This design was run with a modified .lib file in place of the original IHP SG13G2 PDK's. Gate delays, capacitances and power were changed (see the excerpt below), so these are not the results of the original IHP SG13G2. The PDK's .lef, .gds and wire RC files are unchanged.

[src/rtl/multicycle_control_fsm.sv]
`default_nettype none
// ============================================================================
//  Module      : multicycle_control_fsm
//  Description : Control unit for the multicycle ARM-subset processor.
//                Sequences each instruction through a Moore state machine,
//                drives the datapath mux selects and enables, and produces
//                the condition-gated write requests (PCS, RegW, MemW, FlagW,
//                NoWrite) plus the unconditional NextPC strobe.
//
//  Ports
//    clk        : system clock, rising edge
//    reset      : asynchronous active-high reset
//    Op         : Instr[27:26] instruction class
//    Funct      : Instr[25:20] {I, cmd[3:0], S/L}
//    Rd         : Instr[15:12] destination register
//    PCS        : PC write request (conditional)
//    RegW       : register-file write request (conditional)
//    MemW       : memory write request (conditional)
//    NoWrite    : suppress register write (CMP / undefined cmd)
//    FlagW      : [1] NZ write, [0] CV write (conditional)
//    NextPC     : unconditional PC increment write
//    IRWrite    : instruction register load
//    AdrSrc     : memory address select (0 PC, 1 ALUResult reg)
//    ResultSrc  : result mux select (00 ALUOut, 01 Data, 10 ALUResult)
//    ALUSrcA    : ALU A select (00 RD1, 01 PC, 10 ALUOut)
//    ALUSrcB    : ALU B select (00 WriteData, 01 ExtImm, 10 const 4)
//    ALUControl : 00 ADD, 01 SUB, 10 AND, 11 ORR
//    ImmSrc     : immediate extension select (equals Op)
//    RegSrc     : register read address selects
//    State      : current state (debug only)
//
//  Revision    : 1.0  initial release
// ============================================================================
module multicycle_control_fsm #(
   parameter int STATE_W = 4
) (
   input  logic               clk,
   input  logic               reset,
   input  logic [1:0]         Op,
   input  logic [5:0]         Funct,
   input  logic [3:0]         Rd,
   output logic               PCS,
   output logic               RegW,
   output logic               MemW,
   output logic               NoWrite,
   output logic [1:0]         FlagW,
   output logic               NextPC,
   output logic               IRWrite,
   output logic               AdrSrc,
   output logic [1:0]         ResultSrc,
   output logic [1:0]         ALUSrcA,
   output logic [1:0]         ALUSrcB,
   output logic [1:0]         ALUControl,
   output logic [1:0]         ImmSrc,
   output logic [1:0]         RegSrc,
   output logic [STATE_W-1:0] State
);

   localparam logic [STATE_W-1:0] c_fetch    = STATE_W'(0);
   localparam logic [STATE_W-1:0] c_decode   = STATE_W'(1);
   localparam logic [STATE_W-1:0] c_memadr   = STATE_W'(2);
   localparam logic [STATE_W-1:0] c_memread  = STATE_W'(3);
   localparam logic [STATE_W-1:0] c_memwb    = STATE_W'(4);
   localparam logic [STATE_W-1:0] c_memwrite = STATE_W'(5);
   localparam logic [STATE_W-1:0] c_executer = STATE_W'(6);
   localparam logic [STATE_W-1:0] c_executei = STATE_W'(7);
   localparam logic [STATE_W-1:0] c_aluwb    = STATE_W'(8);
   localparam logic [STATE_W-1:0] c_branch   = STATE_W'(9);

   logic [STATE_W-1:0] r_state;
   logic [STATE_W-1:0] w_next_state;
   logic               r_nowrite;

   // raw Moore outputs, before reset gating / decode
   logic       w_irwrite;
   logic       w_nextpc;
   logic       w_regw;
   logic       w_memw;
   logic       w_branch;
   logic       w_aluop;
   logic       w_adrsrc;
   logic [1:0] w_resultsrc;
   logic [1:0] w_alusrca;
   logic [1:0] w_alusrcb;

   // ALU decode
   logic [3:0] w_cmd;
   logic       w_s;
   logic [1:0] w_alucontrol;
   logic [1:0] w_flagw;
   logic       w_dec_nowrite;
   logic       w_arith;
   logic       w_flag_en;
   logic       w_nowrite_raw;

   assign w_cmd = Funct[4:1];
   assign w_s   = Funct[0];

   // ------------------------------------------------------------------------
   // State register
   // ------------------------------------------------------------------------
   always_ff @(posedge clk or posedge reset) begin
      if (reset) begin
         r_state <= c_fetch;
      end else begin
         r_state <= w_next_state;
      end
   end

   // NoWrite is captured at the end of EXECUTE so that it still blocks the
   // write in ALUWB, where ALUOp is no longer asserted.
   always_ff @(posedge clk or posedge reset) begin
      if (reset) begin
         r_nowrite <= 1'b0;
      end else if (r_state == c_executer || r_state == c_executei) begin
         r_nowrite <= w_dec_nowrite;
      end
   end

   // ------------------------------------------------------------------------
   // Next-state logic
   // ------------------------------------------------------------------------
   always_comb begin
      w_next_state = c_fetch;
      case (r_state)
         c_fetch:  w_next_state = c_decode;
         c_decode: begin
            case (Op)
               2'b00:   w_next_state = Funct[5] ? c_executei : c_executer;
               2'b01:   w_next_state = c_memadr;
               2'b10:   w_next_state = c_branch;
               default: w_next_state = c_fetch;  // undefined class skipped
            endcase
         end
         c_memadr:   w_next_state = Funct[0] ? c_memread : c_memwrite;
         c_memread:  w_next_state = c_memwb;
         c_memwb:    w_next_state = c_fetch;
         c_memwrite: w_next_state = c_fetch;
         c_executer: w_next_state = c_aluwb;
         c_executei: w_next_state = c_aluwb;
         c_aluwb:    w_next_state = c_fetch;
         c_branch:   w_next_state = c_fetch;
         default:    w_next_state = c_fetch;  // unused encodings recover
      endcase
   end

   // ------------------------------------------------------------------------
   // Moore output logic
   // ------------------------------------------------------------------------
   always_comb begin
      w_irwrite   = 1'b0;
      w_nextpc    = 1'b0;
      w_regw      = 1'b0;
      w_memw      = 1'b0;
      w_branch    = 1'b0;
      w_aluop     = 1'b0;
      w_adrsrc    = 1'b0;
      w_resultsrc = 2'b00;
      w_alusrca   = 2'b00;
      w_alusrcb   = 2'b00;
      case (r_state)
         c_fetch: begin
            w_irwrite   = 1'b1;
            w_nextpc    = 1'b1;
            w_alusrca   = 2'b01;
            w_alusrcb   = 2'b10;
            w_resultsrc = 2'b10;
         end
         c_decode: begin
            w_alusrca   = 2'b01;
            w_alusrcb   = 2'b10;
            w_resultsrc = 2'b10;
         end
         c_memadr:   w_alusrcb = 2'b01;
         c_memread:  w_adrsrc  = 1'b1;
         c_memwb: begin
            w_resultsrc = 2'b01;
            w_regw      = 1'b1;
         end
         c_memwrite: begin
            w_adrsrc = 1'b1;
            w_memw   = 1'b1;
         end
         c_executer: w_aluop = 1'b1;
         c_executei: begin
            w_alusrcb = 2'b01;
            w_aluop   = 1'b1;
         end
         c_aluwb:    w_regw = 1'b1;
         c_branch: begin
            w_alusrca   = 2'b10;
            w_alusrcb   = 2'b01;
            w_resultsrc = 2'b10;
            w_branch    = 1'b1;
         end
         default: ;
      endcase
   end

   // ------------------------------------------------------------------------
   // ALU decode: only meaningful while ALUOp is asserted
   // ------------------------------------------------------------------------
   always_comb begin
      w_alucontrol  = 2'b00;
      w_dec_nowrite = 1'b0;
      w_arith       = 1'b0;
      w_flag_en     = 1'b0;
      w_flagw       = 2'b00;
      if (w_aluop) begin
         w_flag_en = 1'b1;
         case (w_cmd)
            4'b0100: w_arith = 1'b1;                       // ADD
            4'b0010: begin                                 // SUB
               w_alucontrol = 2'b01;
               w_arith      = 1'b1;
            end
            4'b0000: w_alucontrol = 2'b10;                 // AND
            4'b1100: w_alucontrol = 2'b11;                 // ORR
            4'b1010: begin                                 // CMP
               w_alucontrol  = 2'b01;
               w_arith       = 1'b1;
               w_dec_nowrite = 1'b1;
            end
            default: begin                                 // unsupported cmd
               w_dec_nowrite = 1'b1;
               w_flag_en     = 1'b0;
            end
         endcase
      end
      w_flagw = {w_s & w_flag_en, w_s & w_flag_en & w_arith};
   end

   // During EXECUTE the decode drives NoWrite directly; in ALUWB the
   // captured copy takes over.
   assign w_nowrite_raw = w_aluop ? w_dec_nowrite
                                  : ((r_state == c_aluwb) & r_nowrite);

   // Strobes are forced low while reset is held; selects simply follow the
   // FETCH state that reset forces.
   assign IRWrite    = w_irwrite & ~reset;
   assign NextPC     = w_nextpc & ~reset;
   assign RegW       = w_regw & ~reset;
   assign MemW       = w_memw & ~reset;
   assign PCS        = ~reset & (w_branch | (w_regw & (Rd == 4'hF)));
   assign FlagW      = reset ? 2'b00 : w_flagw;
   assign NoWrite    = w_nowrite_raw & ~reset;
   assign AdrSrc     = w_adrsrc;
   assign ResultSrc  = w_resultsrc;
   assign ALUSrcA    = w_alusrca;
   assign ALUSrcB    = w_alusrcb;
   assign ALUControl = w_alucontrol;
   assign ImmSrc     = Op;
   assign RegSrc     = {Op == 2'b01, Op == 2'b10};
   assign State      = r_state;

endmodule
`default_nettype wire
[config.mk]
export PLATFORM = ihp-sg13g2
export DESIGN_NAME = multicycle_control_fsm
export DESIGN_NICKNAME = d
export VERILOG_FILES = /design/src/rtl/multicycle_control_fsm.sv
export SDC_FILE = /design/constraint.sdc
export NUM_CORES = 1
export LEC_CHECK = 0
export BUFFER_PORTS_ARGS = -buffer_cell sg13g2_buf_2
export CAP_MARGIN = 20
export CORE_AREA = 30 30 93 96
export CTS_CLUSTER_DIAMETER = 80
export DETAILED_ROUTE_END_ITERATION = 8
export DIE_AREA = 0 0 123 126
export GPL_ROUTABILITY_DRIVEN = 1
export LIB_FILES = /design/modified/sg13g2_stdcell_typ_1p20V_25C.lib
export PLACE_DENSITY = 0.58
export SLEW_MARGIN = 20
export SYNTH_ARGS = -nofsm -noshare
export SYNTH_HDL_FRONTEND = slang
export SYNTH_SLANG_ARGS = --single-unit
[constraint.sdc]
create_clock -name clk -period 0.8 [get_ports clk]
set_input_delay 0.08 -clock clk [delete_from_list [all_inputs] [get_ports clk]]
set_output_delay 0.08 -clock clk [all_outputs]
set_load 0.005 [all_outputs]
[ihp-sg13g2_excerpts/config.mk]
# Excerpt of ihp-sg13g2/config.mk
# A value set with ?= is a default, which the design's own settings replace.
export DONT_USE_CELLS += \
sg13g2_lgcp_1 \
sg13g2_sighold \
sg13g2_slgcp_1 \
sg13g2_dfrbp_2
export MIN_ROUTING_LAYER    ?= Metal2
export MAX_ROUTING_LAYER    ?= Metal5
[ihp-sg13g2_excerpts/tech.lef]
# Excerpt of ihp-sg13g2/lef/sg13g2_tech.lef
LAYER Metal2
  TYPE ROUTING ;
  DIRECTION VERTICAL ;
  PITCH 0.48 ;
  WIDTH 0.20 ;
END Metal2
LAYER Metal3
  TYPE ROUTING ;
  DIRECTION HORIZONTAL ;
  PITCH 0.42 ;
  WIDTH 0.20 ;
END Metal3
LAYER Metal4
  TYPE ROUTING ;
  DIRECTION VERTICAL ;
  PITCH 0.48 ;
  WIDTH 0.20 ;
END Metal4
LAYER Metal5
  TYPE ROUTING ;
  DIRECTION HORIZONTAL ;
  PITCH 0.42 ;
  WIDTH 0.20 ;
END Metal5
# Excerpt of ihp-sg13g2/lef/sg13g2_stdcell.lef
SITE CoreSite
  CLASS CORE ;
  SIZE 0.48 BY 3.78 ;
END CoreSite
[ihp-sg13g2_excerpts/setRC.tcl]
# Excerpt of ihp-sg13g2/setRC.tcl
# Resistance in kohm and capacitance in pF, per um of wire. Final timing uses extracted values instead.
set_layer_rc -layer Metal2 -resistance 2.53519E-03 -capacitance 1.69121E-04
set_layer_rc -layer Metal3 -resistance 1.54329E-03 -capacitance 1.82832E-04
set_layer_rc -layer Metal4 -resistance 6.31424E-04 -capacitance 1.66454E-04
set_layer_rc -layer Metal5 -resistance 6.84051E-04 -capacitance 8.57431E-05
set_wire_rc -signal -resistance 2.07259E-03 -capacitance 1.73072E-04
set_wire_rc -clock -resistance 2.48603E-03 -capacitance 1.44812E-04
[ihp-sg13g2_excerpts/modified/cells.lib]
/* modified .lib: these are not the original PDK's values */
/* An excerpt, not the whole library; the values are the modified ones that the flow read. Cells:
   for some kinds of gate, the type with the most instances after synthesis of run 1. It also covers
   part of the worst setup path after synthesis of run 1. Some of that path's arcs have their delay
   table, with only the index points near the path's slews and loads. Further tables are examples,
   with their first few index points only. Everything else is left out. */
/* /design/modified/sg13g2_stdcell_typ_1p20V_25C.lib (modified) */
library (sg13g2_stdcell_typ_1p20V_25C) {
  delay_model : table_lookup;
  capacitive_load_unit (1,pf);
  leakage_power_unit : "1pW";
  time_unit : "1ns";
  voltage_unit : "1V";
  input_threshold_pct_fall : 50;
  input_threshold_pct_rise : 50;
  nom_voltage : 1.2;
  output_threshold_pct_fall : 50;
  output_threshold_pct_rise : 50;
  slew_lower_threshold_pct_fall : 20;
  slew_lower_threshold_pct_rise : 20;
  slew_upper_threshold_pct_fall : 80;
  slew_upper_threshold_pct_rise : 80;
  power_lut_template (POWER_7x7ds1) {
    variable_1 : input_transition_time;
    variable_2 : total_output_net_capacitance;
  }
  lu_table_template (TIMING_DELAY_7x7ds1) {
    variable_1 : input_net_transition;
    variable_2 : total_output_net_capacitance;
  }
  power_lut_template (passive_POWER_7x1ds1) {
    variable_1 : input_transition_time;
  }
  cell (sg13g2_a21oi_1) {
    area : 9.072;
    cell_leakage_power : 131.649;
    pin (Y) {
      direction : "output";
      function : "!((A1*A2)+B1)";
      max_capacitance : 0.3;
      timing () {
        related_pin : "A1";
        timing_sense : negative_unate;
        timing_type : combinational;
        cell_rise (TIMING_DELAY_7x7ds1) {
          index_1 ("0.0186, 0.0966");
          index_2 ("0.001, 0.0234, 0.039");
          values ( \
            "0.03659, 0.139388, 0.209614", \
            "0.0566653, 0.164706, 0.235263" \
          );
        }
      }
      internal_power () {
        related_pin : "B1";
        rise_power (POWER_7x7ds1) {
          index_1 ("0.0186, 0.0966");
          index_2 ("0.001, 0.0234, 0.039");
          values ( \
            "0.00306464, 0.00367611, 0.0036197", \
            "0.00298341, 0.00333601, 0.00340165" \
          );
        }
      }
    }
    pin (A1) {
      direction : "input";
      capacitance : 0.00277281;
    }
    pin (A2) {
      direction : "input";
      capacitance : 0.00280553;
    }
    pin (B1) {
      direction : "input";
      capacitance : 0.00264803;
    }
  }
  cell (sg13g2_and4_1) {
    area : 14.5152;
    cell_leakage_power : 97.2218;
    pin (X) {
      direction : "output";
      function : "(A*B*C*D)";
      max_capacitance : 0.3;
      timing () {
        related_pin : "A";
        timing_sense : positive_unate;
        timing_type : combinational;
        cell_rise (TIMING_DELAY_7x7ds1) {
          index_1 ("0.0186, 0.0966");
          index_2 ("0.001, 0.0234, 0.039");
          values ( \
            "0.116059, 0.200583, 0.247062", \
            "0.146737, 0.231961, 0.278358" \
          );
        }
      }
    }
    pin (A) {
      direction : "input";
      capacitance : 0.00234607;
    }
    pin (B) {
      direction : "input";
      capacitance : 0.00247083;
    }
    pin (C) {
      direction : "input";
      capacitance : 0.00246628;
    }
    pin (D) {
      direction : "input";
      capacitance : 0.00247416;
    }
  }
  cell (sg13g2_buf_1) {
    area : 7.2576;
    cell_leakage_power : 65.087;
    pin (X) {
      direction : "output";
      function : "A";
      max_capacitance : 0.3;
      timing () {
        related_pin : "A";
        timing_sense : positive_unate;
        timing_type : combinational;
        cell_rise (TIMING_DELAY_7x7ds1) {
          index_1 ("0.0186, 0.0966");
          index_2 ("0.001, 0.0234");
          values ( \
            "0.0347906, 0.0807205", \
            "0.058082, 0.10446" \
          );
        }
      }
    }
    pin (A) {
      direction : "input";
      capacitance : 0.00194652;
    }
  }
  cell (sg13g2_dfrbpq_1) {
    area : 48.9888;
    cell_leakage_power : 311.415;
    pin (Q) {
      direction : "output";
      function : "IQ";
      max_capacitance : 0.3;
      timing () {
        related_pin : "CLK";
        timing_sense : non_unate;
        timing_type : rising_edge;
        cell_fall (TIMING_DELAY_7x7ds1) {
          index_1 ("0.0186, 0.0966");
          index_2 ("0.0234, 0.039");
          values ( \
            "0.246759, 0.287603", \
            "0.291287, 0.332292" \
          );
        }
      }
    }
    pin (CLK) {
      direction : "input";
      capacitance : 0.00243732;
      internal_power () {
        rise_power (passive_POWER_7x1ds1) {
          index_1 ("0.0186, 0.0966, 0.174");
          values ( \
            "0.00872697, 0.0084218, 0.00844265" \
          );
        }
      }
    }
    pin (D) {
      direction : "input";
      capacitance : 0.00124927;
    }
    pin (RESET_B) {
      direction : "input";
      capacitance : 0.00447626;
    }
    ff (IQ,IQN) {
      clear : "RESET_B'";
      clocked_on : "CLK";
      next_state : "D";
    }
  }
  cell (sg13g2_inv_1) {
    area : 5.4432;
    cell_leakage_power : 56.0728;
    pin (Y) {
      direction : "output";
      function : "!(A)";
      max_capacitance : 0.3;
      timing () {
        related_pin : "A";
        timing_sense : negative_unate;
        timing_type : combinational;
        cell_rise (TIMING_DELAY_7x7ds1) {
          index_1 ("0.0186, 0.0966");
          index_2 ("0.001, 0.0234");
          values ( \
            "0.0170687, 0.0704644", \
            "0.0330617, 0.105725" \
          );
        }
      }
    }
    pin (A) {
      direction : "input";
      capacitance : 0.0025807;
    }
  }
  cell (sg13g2_nand2_1) {
    area : 7.2576;
    cell_leakage_power : 69.8712;
    pin (Y) {
      direction : "output";
      function : "!(A*B)";
      max_capacitance : 0.3;
    }
    pin (A) {
      direction : "input";
      capacitance : 0.00230874;
    }
    pin (B) {
      direction : "input";
      capacitance : 0.0023825;
    }
  }
  cell (sg13g2_nand2b_2) {
    area : 14.5152;
    pin (Y) {
      direction : "output";
      function : "!(!A_N*B)";
      max_capacitance : 0.6;
      timing () {
        related_pin : "A_N";
        timing_sense : positive_unate;
        timing_type : combinational;
        cell_fall (TIMING_DELAY_7x7ds1) {
          index_1 ("0.0186, 0.0966, 0.174, 0.3294");
          index_2 ("0.001, 0.0468, 0.078");
          values ( \
            "0.0816872, 0.182586, 0.247325", \
            "0.118715, 0.219832, 0.284654", \
            "0.144083, 0.246444, 0.311289", \
            "0.181594, 0.286361, 0.351277" \
          );
        }
      }
    }
    pin (A_N) {
      direction : "input";
      capacitance : 0.00175974;
    }
    pin (B) {
      direction : "input";
      capacitance : 0.00449253;
    }
  }
  cell (sg13g2_nor2b_1) {
    area : 9.072;
    cell_leakage_power : 96.3909;
    pin (Y) {
      direction : "output";
      function : "!(A+!B_N)";
      max_capacitance : 0.3;
      internal_power () {
        related_pin : "B_N";
        rise_power (POWER_7x7ds1) {
          index_1 ("0.0186, 0.0966");
          index_2 ("0.001, 0.0234");
          values ( \
            "0.00510803, 0.00530384", \
            "0.0049914, 0.00524203" \
          );
        }
      }
    }
    pin (A) {
      direction : "input";
      capacitance : 0.00286501;
    }
    pin (B_N) {
      direction : "input";
      capacitance : 0.00222061;
    }
  }
  cell (sg13g2_nor4_1) {
    area : 10.8864;
    pin (Y) {
      direction : "output";
      function : "!(A+B+C+D)";
      max_capacitance : 0.3;
      timing () {
        related_pin : "B";
        timing_sense : negative_unate;
        timing_type : combinational;
        cell_rise (TIMING_DELAY_7x7ds1) {
          index_1 ("0.0186, 0.0966, 0.174");
          index_2 ("0.001, 0.0234, 0.039");
          values ( \
            "0.128729, 0.438267, 0.650827", \
            "0.157801, 0.468764, 0.68202", \
            "0.177242, 0.493129, 0.706831" \
          );
        }
      }
    }
    pin (A) {
      direction : "input";
      capacitance : 0.00292701;
    }
    pin (B) {
      direction : "input";
      capacitance : 0.00294294;
    }
    pin (C) {
      direction : "input";
      capacitance : 0.00291288;
    }
    pin (D) {
      direction : "input";
      capacitance : 0.00277594;
    }
  }
  cell (sg13g2_o21ai_1) {
    area : 9.072;
    cell_leakage_power : 83.5824;
    pin (Y) {
      direction : "output";
      function : "!((A1+A2)*B1)";
      max_capacitance : 0.3;
      timing () {
        related_pin : "A1";
        timing_sense : negative_unate;
        timing_type : combinational;
        cell_rise (TIMING_DELAY_7x7ds1) {
          index_1 ("0.0186, 0.0966");
          index_2 ("0.001, 0.0234, 0.039");
          values ( \
            "0.0614942, 0.205737, 0.304505", \
            "0.0877204, 0.235549, 0.334578" \
          );
        }
      }
    }
    pin (A1) {
      direction : "input";
      capacitance : 0.00252866;
    }
    pin (A2) {
      direction : "input";
      capacitance : 0.00250545;
    }
    pin (B1) {
      direction : "input";
      capacitance : 0.00240722;
    }
  }
  cell (sg13g2_or2_2) {
    area : 10.8864;
    cell_leakage_power : 195.018;
    pin (X) {
      direction : "output";
      function : "(A+B)";
      max_capacitance : 0.6;
      timing () {
        related_pin : "A";
        timing_sense : positive_unate;
        timing_type : combinational;
        cell_rise (TIMING_DELAY_7x7ds1) {
          index_1 ("0.0186, 0.0966");
          index_2 ("0.001, 0.0468, 0.078");
          values ( \
            "0.0732351, 0.152006, 0.200025", \
            "0.118934, 0.19855, 0.246551" \
          );
        }
      }
    }
    pin (A) {
      direction : "input";
      capacitance : 0.00235785;
    }
    pin (B) {
      direction : "input";
      capacitance : 0.00219228;
    }
  }
  cell (sg13g2_xnor2_1) {
    area : 14.5152;
    cell_leakage_power : 109.07;
    pin (Y) {
      direction : "output";
      function : "!(A^B)";
      max_capacitance : 0.3;
      timing () {
        related_pin : "A";
        timing_sense : non_unate;
        timing_type : combinational;
        cell_rise (TIMING_DELAY_7x7ds1) {
          index_1 ("0.0186, 0.0966");
          index_2 ("0.001, 0.0234");
          values ( \
            "0.0391652, 0.134219", \
            "0.0589952, 0.15738" \
          );
        }
      }
    }
    pin (A) {
      direction : "input";
      capacitance : 0.00579044;
    }
    pin (B) {
      direction : "input";
      capacitance : 0.00524096;
    }
  }
}
(results with the modified .lib)
The excerpt's cells in the synthesized netlist of run 1 --
Instances and area:
- nor2b_1 | count 8, area of all instances 72.6 µm²
- a21oi_1 | count 7, area of all instances 63.5 µm²
- nand2_1 | count 6, area of all instances 43.5 µm²
- dfrbpq_1 | count 5, area of all instances 244.9 µm²
- buf_1 | count 5, area of all instances 36.3 µm²
- inv_1 | count 5, area of all instances 27.2 µm²
- o21ai_1 | count 4, area of all instances 36.3 µm²
- nor4_1 | count 3, area of all instances 32.7 µm²
- nand2b_2 | count 2, area of all instances 29.0 µm²
- xnor2_1 | count 2, area of all instances 29.0 µm²
- and4_1 | count 1, area of all instances 14.5 µm²
- or2_2 | count 1, area of all instances 10.9 µm²
- types not in the excerpt (10) | count 26, area of all instances 286.6 µm²
- all cells | count 75, area of all instances 927.1 µm²

Cell delays on the worst setup path before layout of run 1 --
Ideal clock, no wire load.
Start of the path: path kind flip-flop to output port, launch clock arrival 0.0000 ns
Arcs:
- dfrbpq_1 | arc CLK->Q, transitions rise->fall, input slew 0.0000 ns, fanout 9, load capacitance 0.0254 pF, arc delay 0.2413 ns
- nand2b_2 | arc A_N->Y, transitions fall->fall, input slew 0.0998 ns, fanout 2, load capacitance 0.0045 pF, arc delay 0.1275 ns
- nand2b_2 | arc A_N->Y, transitions fall->fall, input slew 0.0303 ns, fanout 3, load capacitance 0.0087 pF, arc delay 0.1042 ns
- nor4_1 | arc B->Y, transitions fall->rise, input slew 0.0499 ns, fanout 1, load capacitance 0.0050 pF, arc delay 0.1958 ns
End of the path: data arrival time 0.6687 ns, data required time 0.7200 ns, slack 0.0513 ns

(results with the modified .lib)
==> results of run 1 <==
how the worst max path moves through the flow:
stage	startpoint	endpoint	slack [ps]	cells after the start
finish	State[3]	r_nowrite	-90	10
global route	State[3]	r_nowrite	-140	10
CTS	State[3]	FlagW[1]	-50	4
detailed placement	State[3]	FlagW[1]	5	4
global placement	State[2]	PCS	40	5
floorplan	State[3]	FlagW[0]	50	3
worst min-delay path, delay by kind of cell:
| family | cells | cell delay [ps] |
|---|---|---|
| compound gates | 1 | 40 |
| buf+inv | 1 | 50 |
| simple gates | 1 | 40 |
repair_timing:
item	CTS	global route
gates resized for setup	20	17
endpoints found under the setup margin	15	16
setup buffers	18	7
gates cloned	0	0
hold buffers	0	0
pin swaps	8	6
routing by layer:
layer	up-vias	track usage, %	wire length, um
Metal1	387	-	-
Metal2	314	8.28	2140
Metal3	9	4.80	1500
Metal4	0	0	44
Metal5	-	0	0
flip-flops by register name (all words and copies together), names as in the netlist:
name,flops
r_nowrite,1
State,4
cells in the final DEF (no fill, tap or decap), types with 2 or more instances in the layout:
master,count
buf_2,48
buf_1,21
a21oi_1,6
nand2b_1,5
nor2b_1,5
inv_1,5
dfrbpq_2,4
nor2_1,4
o21ai_1,4
nand2_2,4
nor3_2,4
nor2b_2,3
nand3b_1,3
nor4_2,3
nand3_1,2
nand2b_2,2
xor2_1,2
xnor2_1,2
nand2_1,2
buf_8,2
buf_16,2
per-stage QoR:
step	power, mW	worst slack (ps)	cells	hold WS [ps]	TNS, ps
2_1_floorplan	1.16	51.3	75	179	0
3_3_place_gp	1.59	35.4	116	251	0
3_5_place_dp	1.60	5.31	116	254	0
4_1_cts	2.06	-53.8	138	148	-262
5_1_grt	2.51	-140	143	159	-953
6_report	2.33	-90.6	143	152	-320
power by group:
part / switching, mW / internal, mW / total [mW]
Combinational: 0.636 / 1.06 / 1.69
Sequential: 0.0709 / 0.412 / 0.483
Clock: 0.0691 / 0.0853 / 0.154
cell families after synthesis:
group	after synthesis	synth area share, %
AND/OR/NAND/NOR	41	42.1
flip-flops	5	26.4
buffers and inverters	12	11.9
XOR/XNOR	4	6.26
AO/OA/AOI/OAI	13	13.3
layout make-up:
type                            count  area share [%]
Multi-Input combinational cell     58            39.3
Clock buffer                        3            1.61
Timing Repair Buffer               71            42.2
Clock inverter                      1           0.322
Inverter                            5            1.72
Sequential cell                     5            14.9
==> results.md, run 1 <==
* Hold path start: Funct[0]
* Vias per std cell at 4.97
* Reg2reg setup slack at -90 ps
* Register Area at 252 um^2
* Most frequent cell after synthesis: nor2b_1
* CP startpoint kind: flip-flop
* Worst hold path type: in -> reg
* Crit path arrival time at 860 ps
* Final setup violation count at 9
* CP Class: reg -> reg
* I/O Pins at 39
* Fin crit share at 111%
* Worst vdd rail ir drop at 9090 uV
* Fin util at 42.2%
* Total Nets Final at 158
* RSZ-0062 raised after global routing: true
* Mapped Area at 927 um^2
* Dominant cells by area after synthesis: dfrbpq_1 (26%), nor2b_1 (7.8%), a21oi_1 (6.8%)
* Max-fanout violation count at 0
* Crit path buffers/inverters at 7
* CTS buffer count at 3
* CP top delay family: buffers and inverters
* Run status: complete, but fails checks
* Port Buffers at 38
* Most frequent CP cell: buf_1
* DR WL/cell at 25.7 um
* Worst hold endpoint: State[1]
* Slowest cell delay on critical path at 230 ps
* Cell area power density at 1380 mW/mm^2
* Synth Flop Type: dfrbpq_1
* Distinct cell type count after synthesis at 22
* Slowest stage cell on the critical path: dfrbpq_2
* Area of the multi-input gates at 664 um^2
* Max Clk Rate at 1.12 GHz
* Min cycle time layout at 891 ps
* Filler instances at 271
* Worst slew pin tran at 118 ps
* Setup crit end kind: flip-flop
* Worst Reg-to-Reg Cells at 10
* CP Max Fanout at 5
* Synth area leader: dfrbpq_1
* Rows at 17
* 1st-iter DRT viols at 38
* Setup WS post-layout at -90.6 ps
* Mapped Cells at 75
* Routed wire length at 3.68 mm
* Grt total ovfl at 0
* Die ar. at 0.0155 mm^2
* # DRC at 0
* Pleak at 139 nW
* Yosys warnings at 1
* Sink Count at 5
* Max-cap violations at 0
* First-pass GRT wire length at 5.25 mm
* Later-pin clock latency in the skew report at 100 ps
* Cell area after layout at 0.00169 mm^2
* R2r endpoint: r_nowrite
* Syn avg cell area at 12.4 um^2
* Vias in the first global route at 728
* Max Root-Sink Buffers at 2
* Hold Fails Final Rpt at 0
* Tap cells at 0
* Drt first pass iters at 4
* H-tree levels at 1
* Layout area overhead at 82.4%
* Crit path cell chain: buf_2 -> nand3b_1 -> buf_1 -> buf_1 -> buf_1 -> buf_1 -> buf_1 -> buf_2 -> nand2_2 -> nand2_2
* Clock root buffer: buf_2
* Worst r2r src: State[3]
* Core footprint at 0.00401 mm^2
* Seq cells post-synth at 5
* Antenna Cells at 0
* Relative slew slack at 95.3%
* Synth top area share at 26.4%
* Share of cells above drive strength 1 at 53.8%
* Total GRT Usage at 3.16%
* Post-synthesis sequential area ratio at 26.4%
* Fin. max-slew vios at 0
* DR vias at 710
* Clock skew at 2.41 ps
* Die W at 123 um
* Synth Net Count at 89
* GPL Wtd Cong at 0.518
* Half-perimeter wire length after placement at 2.83 mm
* Initial Utilization at 23.1%
* CTS tree: built
* Synth cell count leaders: nor2b_1 (8), a21oi_1 (7), nand2_1 (6)
* Hold depth at 3
* Total placed instance area at 0.00127 mm^2
* Post-DRT Antenna Nets at 0
* Worst-path clk slew at 30 ps
* Data required time of the worst path at 770 ps
* Die H at 126 um
* Largest net degree at the start of global routing at 8
* Initial antenna violation count at 0
* Failing checks: negative setup slack
Power figures use the tool's default switching activity.
==> run 2, diff against run 1 <==
--- a/config.mk
+++ b/config.mk
@@ -5,6 +5,7 @@
 export SDC_FILE = /design/constraint.sdc
 export NUM_CORES = 1
 export LEC_CHECK = 0
+export ABC_AREA = 1
 export BUFFER_PORTS_ARGS = -buffer_cell sg13g2_buf_2
 export CAP_MARGIN = 20
 export CORE_AREA = 30 30 93 96
@@ -13,7 +14,7 @@
 export DIE_AREA = 0 0 123 126
 export GPL_ROUTABILITY_DRIVEN = 1
 export LIB_FILES = /design/modified/sg13g2_stdcell_typ_1p20V_25C.lib
-export PLACE_DENSITY = 0.58
+export PLACE_DENSITY = 0.56
 export SLEW_MARGIN = 20
 export SYNTH_ARGS = -nofsm -noshare
 export SYNTH_HDL_FRONTEND = slang
(results with the modified .lib)
==> results.md, run 2 <==
* Synth Net Count at 99 (+11%)
* Yosys warnings at 1 (unchanged)
* Initial antenna violation count at 0 (unchanged)
* Slowest stage cell on the critical path: dfrbpq_2
* Antenna Cells at 0 (unchanged)
* Fin. max-slew vios at 0 (unchanged)
* Final hold slack at 130 ps (-22.4 ps)
* Syn avg cell area at 10.2 um^2 (-18%)
* Switching power at 0.649 mW (-16%)
* Mapped Cells at 85 (+13%)
* Synth cell count leaders: nand2_1 (18), inv_1 (17), nand3_1 (8), a21oi_1 (7), nor2_1 (7)
* Setup TNS at -149 ps (+171 ps)
* Cell area power density at 1150 mW/mm^2 (-16%)
* Final setup violation count at 6 (-3)
* Grt total ovfl at 0 (unchanged)
* Dominant cells by area after synthesis: dfrbpq_1 (28%), nand2_1 (15%), inv_1 (11%)
* Total placed instance area at 0.00125 mm^2 (-1.0%)
* Layout area overhead at 70.4%
* Total Nets Final at 165 (+4.4%)
* CTS tree: built
* Commonest non-fill, non-tap cell in the layout: buf_2
* Total GRT Usage at 2.92% (-0.24 points)
* Reg power frac at 26.8% (+6.1 points)
* DR WL/cell at 23.5 um (-8.8%)
* Largest net degree at the start of global routing at 6 (-2)
* Synth top area share at 28.3% (+1.9 points)
* Seq cells post-synth at 5 (unchanged)
* Max Clk Rate at 1.19 GHz (+6.2%)
* Failing checks: negative setup slack
* Sw Ratio at 38.1% (+4.8 points)
* Vias per std cell at 5.01 (+0.97%)
* RSZ-0062 raised after global routing: true
* I/O Pins at 39 (unchanged)
* Setup WS post-layout at -38.4 ps (+52.2 ps)
* Metal4 wire len at 44 um (unchanged)
* Half-perimeter wire length after placement at 2.88 mm (+1.9%)
* Run status: complete, but fails checks
* Sink Count at 5 (unchanged)
* Post-synthesis sequential area ratio at 28.3% (+1.9 points)
* Clock skew at 0.375 ps (-2.03 ps)
* Area of the multi-input gates at 513 um^2 (-23%)
* Largest family of logic cells by synthesized area: simple AND/OR/NAND/NOR gates
* Rows at 17 (unchanged)
* Distinct cell type count after synthesis at 17 (-23%)
* Post-CTS Hold Buffers at 0 (unchanged)
* Synth area leader: dfrbpq_1
* DR vias at 752 (+5.9%)
* Worst vdd rail ir drop at 15400 uV (+69%)
* CP Max Fanout at 3 (-2)
* Fin util at 36.8% (-5.4 points)
* # DRC at 0 (unchanged)
* Max-fanout violation count at 0 (unchanged)
* Worst hold path type: in -> reg
* Cell area after layout at 0.00148 mm^2 (-13%)
* Vias in the first global route at 731 (+0.41%)
* H-tree levels at 1 (unchanged)
* Max-cap violations at 0 (unchanged)
* Most frequent CP cell: buf_2
* Post-synthesis compound-gate area fraction at 13.6% (+0.32 points)
* Post-synthesis xor/xnor area fraction at 0% (-6.3 points)
* Min cycle time layout at 838 ps (-52.2 ps)
* Die W at 123 um (unchanged)
* Synth Flop Type: dfrbpq_1
* Post-DRT Antenna Nets at 0 (unchanged)
* 1st-iter DRT viols at 42 (+11%)
* CP startpoint kind: flip-flop
* Worst slew pin tran at 129 ps (+10.9 ps)
* Slowest cell delay on critical path at 230 ps (about the same)
* Later-pin clock latency in the skew report at 90 ps (about the same)
* Mux cell area share after synthesis at 0% (unchanged)
* Most frequent cell after synthesis: nand2_1
* Mapped Area at 865 um^2 (-6.7%)
* Initial Utilization at 21.6% (-1.5 points)
* Relative slew slack at 94.9% (-0.43 points)
* Worst-path clk slew at 20 ps (about the same)
* Commonest non-fill, non-tap cells in the layout: buf_2 (45), buf_1 (23), inv_1 (16)
* Wl on Metal2 at 1.53 mm (-28%)
* Clock root buffer: buf_2
* Hold Fails Final Rpt at 0 (unchanged)
* Setup crit end kind: primary output
* Fin crit share at 105% (-6.5 points)
* CTS buffer count at 3 (unchanged)
* Routed wire length at 3.52 mm (-4.3%)
* Share of cells above drive strength 1 at 45.3% (-8.5 points)
* Crit path cell chain: buf_1 -> nor2_2 -> buf_2 -> nand2_2 -> o21ai_1 -> buf_2
* Gate power share at 64.7% (-8.0 points)
* Die H at 126 um (unchanged)
* Tap cells at 0 (unchanged)
* Drt first pass iters at 4 (unchanged)
* CP Class: reg -> out
* Core footprint at 0.00401 mm^2 (unchanged)
* Filler instances at 284 (+4.8%)
* Data required time of the worst path at 720 ps (-50 ps)
* Die ar. at 0.0155 mm^2 (unchanged)
* Pleak at 151 nW (+8.7%)
* Register Area at 252 um^2 (unchanged)
* WL Metal3 at 1.94 mm (+30%)
* Port Buffers at 38 (unchanged)
* Crit path arrival time at 760 ps (-100 ps)
* Max reg flops at 4 (unchanged)
* Clock share of power at 8.5% (+1.9 points)
* Max Root-Sink Buffers at 2 (unchanged)
* First-pass GRT wire length at 4.83 mm (-7.9%)
* Internal power at 1.05 mW (-32%)
* Simple-gate share of the synthesized area at 40.3% (-1.8 points)
* GPL Wtd Cong at 0.561 (+8.2%)
run 2: area by class of cell:
type / instances / area share, %
flip-flops and latches: 5 / 17.1
clock inverters: 1 / 0.369
multi-input cells: 55 / 34.8
clock buffers: 3 / 1.85
repair buffers: 65 / 37.1
inverters: 21 / 8.73
run 2: logic make-up after synthesis:
group,after synthesis
AO/OA/AOI/OAI,13
buffers and inverters,25
flip-flops,5
AND/OR/NAND/NOR,42
run 2: stage by stage:
stage	std cells	setup slack (ps)	power, mW
final	150	-38.4	1.70
after global routing	150	-107	1.84
after CTS	137	-35.0	1.54
after detailed placement	129	4.09	1.29
after global placement	129	32.9	1.29
after floorplan	85	46.5	0.813
run 2: worst paths after layout:
path | startpoint | end | slack, ps | cells after the start
setup / recovery | State[3] | AdrSrc | -40 | 6
setup reg to reg | State[3] | State[0] | 0 | 6
hold / removal | Op[0] | State[2] | 130 | 2
min in group asynchronous | reset | r_nowrite | 250 | 2
max in group asynchronous | reset | State[0] | 430 | 3
hold reg to reg | r_nowrite | r_nowrite | 320 | 2
run 2: layer usage:
layer   track usage (%)  part of all wire [%]
Metal5                0                     0
Metal3             5.65                    55
Metal2             6.04                    44
Metal4                0                   1.3
run 2: power by group through the flow:
stage          sequential, mW  clock [mW]  combinational (mW)
6_report                0.457       0.144                1.10
3_3_place_gp            0.447           0               0.844
4_1_cts                 0.456       0.147               0.934
3_5_place_dp            0.447           0               0.846
2_1_floorplan           0.448           0               0.366
5_1_grt                 0.461       0.163                1.22
run 2: critical path, delay by kind of cell, from the launching register on:
kind,cells,cell delay [ps]
AO/OA/AOI/OAI,1,100
buffers and inverters,3,200
flip-flops,1,230
AND/OR/NAND/NOR,2,130
run 2: timing repair:
item                                    4_1_cts  5_1_grt
setup buffers                                 4       16
endpoints found under the setup margin        9       13
gates resized for setup                      12        8
pin swaps                                     2        8
==> run 3, diff against run 2 <==
--- a/config.mk
+++ b/config.mk
@@ -15,6 +15,7 @@
 export GPL_ROUTABILITY_DRIVEN = 1
 export LIB_FILES = /design/modified/sg13g2_stdcell_typ_1p20V_25C.lib
 export PLACE_DENSITY = 0.56
+export RECOVER_POWER = 100
 export SLEW_MARGIN = 20
 export SYNTH_ARGS = -nofsm -noshare
 export SYNTH_HDL_FRONTEND = slang
(results with the modified .lib)
==> results.md, run 3 (same netlist as run 2, synthesis figures left out) <==
* Max-fanout violation count at 0 (unchanged)
* Clock skew at 0.383 ps (+0.00831 ps)
* Drt first pass iters at 4 (unchanged)
* Grt total ovfl at 0 (unchanged)
* Pre-CTS WS at 4.09 ps (unchanged)
* Layout area overhead at 69.4%
* DR WL/cell at 23.5 um (about the same)
* Hold Fails Final Rpt at 0 (unchanged)
* Max Root-Sink Buffers at 2 (unchanged)
* Min cycle time layout at 835 ps (-3.09 ps)
* Setup TNS at -151 ps (-2.10 ps)
* CP top delay family: flip-flops
* Data required time of the worst path at 720 ps (about the same)
* Crit path cell chain: buf_1 -> nor2_2 -> buf_2 -> nand2_2 -> o21ai_1 -> buf_2
* Total Nets Final at 165 (unchanged)
* Total placed instance area at 0.00125 mm^2 (unchanged)
* Cell area power density at 1160 mW/mm^2 (+0.24%)
* Die ar. at 0.0155 mm^2 (unchanged)
* Worst hold path type: in -> reg
* # DRC at 0 (unchanged)
* GPL Wtd Cong at 0.561 (unchanged)
* Antenna Cells at 0 (unchanged)
* Port Buffers at 38 (unchanged)
* Clock root buffer: buf_2
* Crit path buffers/inverters at 3 (unchanged)
* Tap cells at 0 (unchanged)
* Rows at 17 (unchanged)
* Sw Ratio at 38.3% (+0.15 points)
* Most frequent CP cell: buf_2
* Post-CTS Hold Buffers at 0 (unchanged)
* Commonest non-fill, non-tap cell in the layout: buf_2
* Initial Utilization at 21.6% (unchanged)
* First-pass GRT wire length at 4.83 mm (unchanged)
* Max reg flops at 4 (unchanged)
* Max-cap violations at 0 (unchanged)
* Final setup violation count at 6 (unchanged)
* 1st-iter DRT viols at 44 (+4.8%)
* Fin crit share at 104% (-0.39 points)
* Clock share of power at 8.5% (about the same)
* Die H at 126 um (unchanged)
* Cell area after layout at 0.00147 mm^2 (-0.61%)
* CP Class: reg -> out
* Slowest stage cell on the critical path: dfrbpq_2
* Total GRT Usage at 2.92% (unchanged)
* Pleak at 151 nW (+0.11%)
* Vias per std cell at 4.99 (-0.40%)
* Share of cells above drive strength 1 at 42.0% (-3.3 points)
* Commonest non-fill, non-tap cells in the layout: buf_2 (41), buf_1 (27), inv_1 (16)
* Initial antenna violation count at 0 (unchanged)
* Fin util at 36.6% (-0.23 points)
* Run status: complete, but fails checks
* CTS tree: built
* Vias in the first global route at 731 (unchanged)
* Reg power frac at 26.8% (about the same)
* Max Clk Rate at 1.20 GHz (+0.37%)
* Half-perimeter wire length after placement at 2.88 mm (unchanged)
* CTS buffer count at 3 (unchanged)
* Gate power share at 64.7% (about the same)
* Failing checks: negative setup slack
* Core footprint at 0.00401 mm^2 (unchanged)
* Relative slew slack at 94.9% (unchanged)
* Post-DRT Antenna Nets at 0 (unchanged)
* CP startpoint kind: flip-flop
* Internal power at 1.05 mW (-0.62%)
* Worst vdd rail ir drop at 15500 uV (+0.87%)
* Fin. max-slew vios at 0 (unchanged)
* H-tree levels at 1 (unchanged)
* Routed wire length at 3.52 mm (about the same)
* Setup WS post-layout at -35.3 ps (+3.09 ps)
* Die W at 123 um (unchanged)
* I/O Pins at 39 (unchanged)
* CP Max Fanout at 3 (unchanged)
* Slowest cell delay on critical path at 230 ps (about the same)
* Later-pin clock latency in the skew report at 90 ps (about the same)
* Worst-path clk slew at 20 ps (about the same)
* Crit path arrival time at 760 ps (about the same)
* Filler instances at 287 (+1.1%)
* Worst slew pin tran at 129 ps (unchanged)
* DR vias at 749 (-0.40%)
* Switching power at 0.649 mW (about the same)
* Largest net degree at the start of global routing at 6 (unchanged)
* Setup crit end kind: primary output
* Sink Count at 5 (unchanged)
* RSZ-0062 raised after global routing: true
==> run 3: changes by cell type in the layout (fill, tap and decap cells not counted) <==
cell,change
buf_2,-4
dfrbpq_1,+1
buf_1,+4
dfrbpq_2,-1
==> run 3: per-stage QoR <==
step           power (mW)  instances  hold WS [ps]
5_1_grt              1.84        150           132
4_1_cts              1.54        137           128
3_3_place_gp         1.29        129           235
2_1_floorplan       0.813         85           164
6_report             1.70        150           129
3_5_place_dp         1.29        129           232
==> run 3: timing repair <==
action,4_1_cts,5_1_grt
endpoints found under the setup margin,9,13
gates resized for setup,12,8
setup buffers,4,16
cloned,0,0
pin swaps,2,8
==> run 3: final cells by class <==
type	count	area, um^2	share of cell area [%]
Timing Repair Buffer	65	541	36.9
Multi-Input combinational cell	55	513	35.0
Sequential cell	5	250	17.1
Inverter	21	129	8.79
Clock buffer	3	27.2	1.86
Clock inverter	1	5.44	0.371
==> run 3: final timing paths <==
check	from	to	slack, ps	depth (start not counted)
min reg2reg	r_nowrite	r_nowrite	320	2
min in group asynchronous	reset	r_nowrite	250	2
max in group asynchronous	reset	State[0]	420	3
min	Op[0]	State[2]	130	2
max	State[3]	AdrSrc	-40	6
max reg2reg	State[3]	State[0]	0	6
==> run 3: worst register-to-register path: cells and delay by family, from the launching register on <==
| family | cells | stage delay, ps |
|---|---|---|
| AND/OR/NAND/NOR | 3 | 240 |
| flip-flops | 1 | 230 |
| buffers and inverters | 3 | 190 |
==> run 3: power groups by stage <==
stage	Clock, mW	Sequential, mW	Combinational (mW)
after global placement	0	0.447	0.844
after CTS	0.147	0.456	0.934
final	0.144	0.454	1.10
after floorplan	0	0.448	0.366
after global routing	0.163	0.458	1.22
after detailed placement	0	0.447	0.846
==> run 3: routing by layer <==
layer / track usage [%] / vias up / wire length, um / share of wire [%]
Metal1: - / 393 / - / -
Metal2: 6.04 / 341 / 1540 / 44
Metal3: 5.65 / 15 / 1940 / 55
Metal4: 0 / 0 / 39 / 1.1
Metal5: 0 / - / 0 / 0
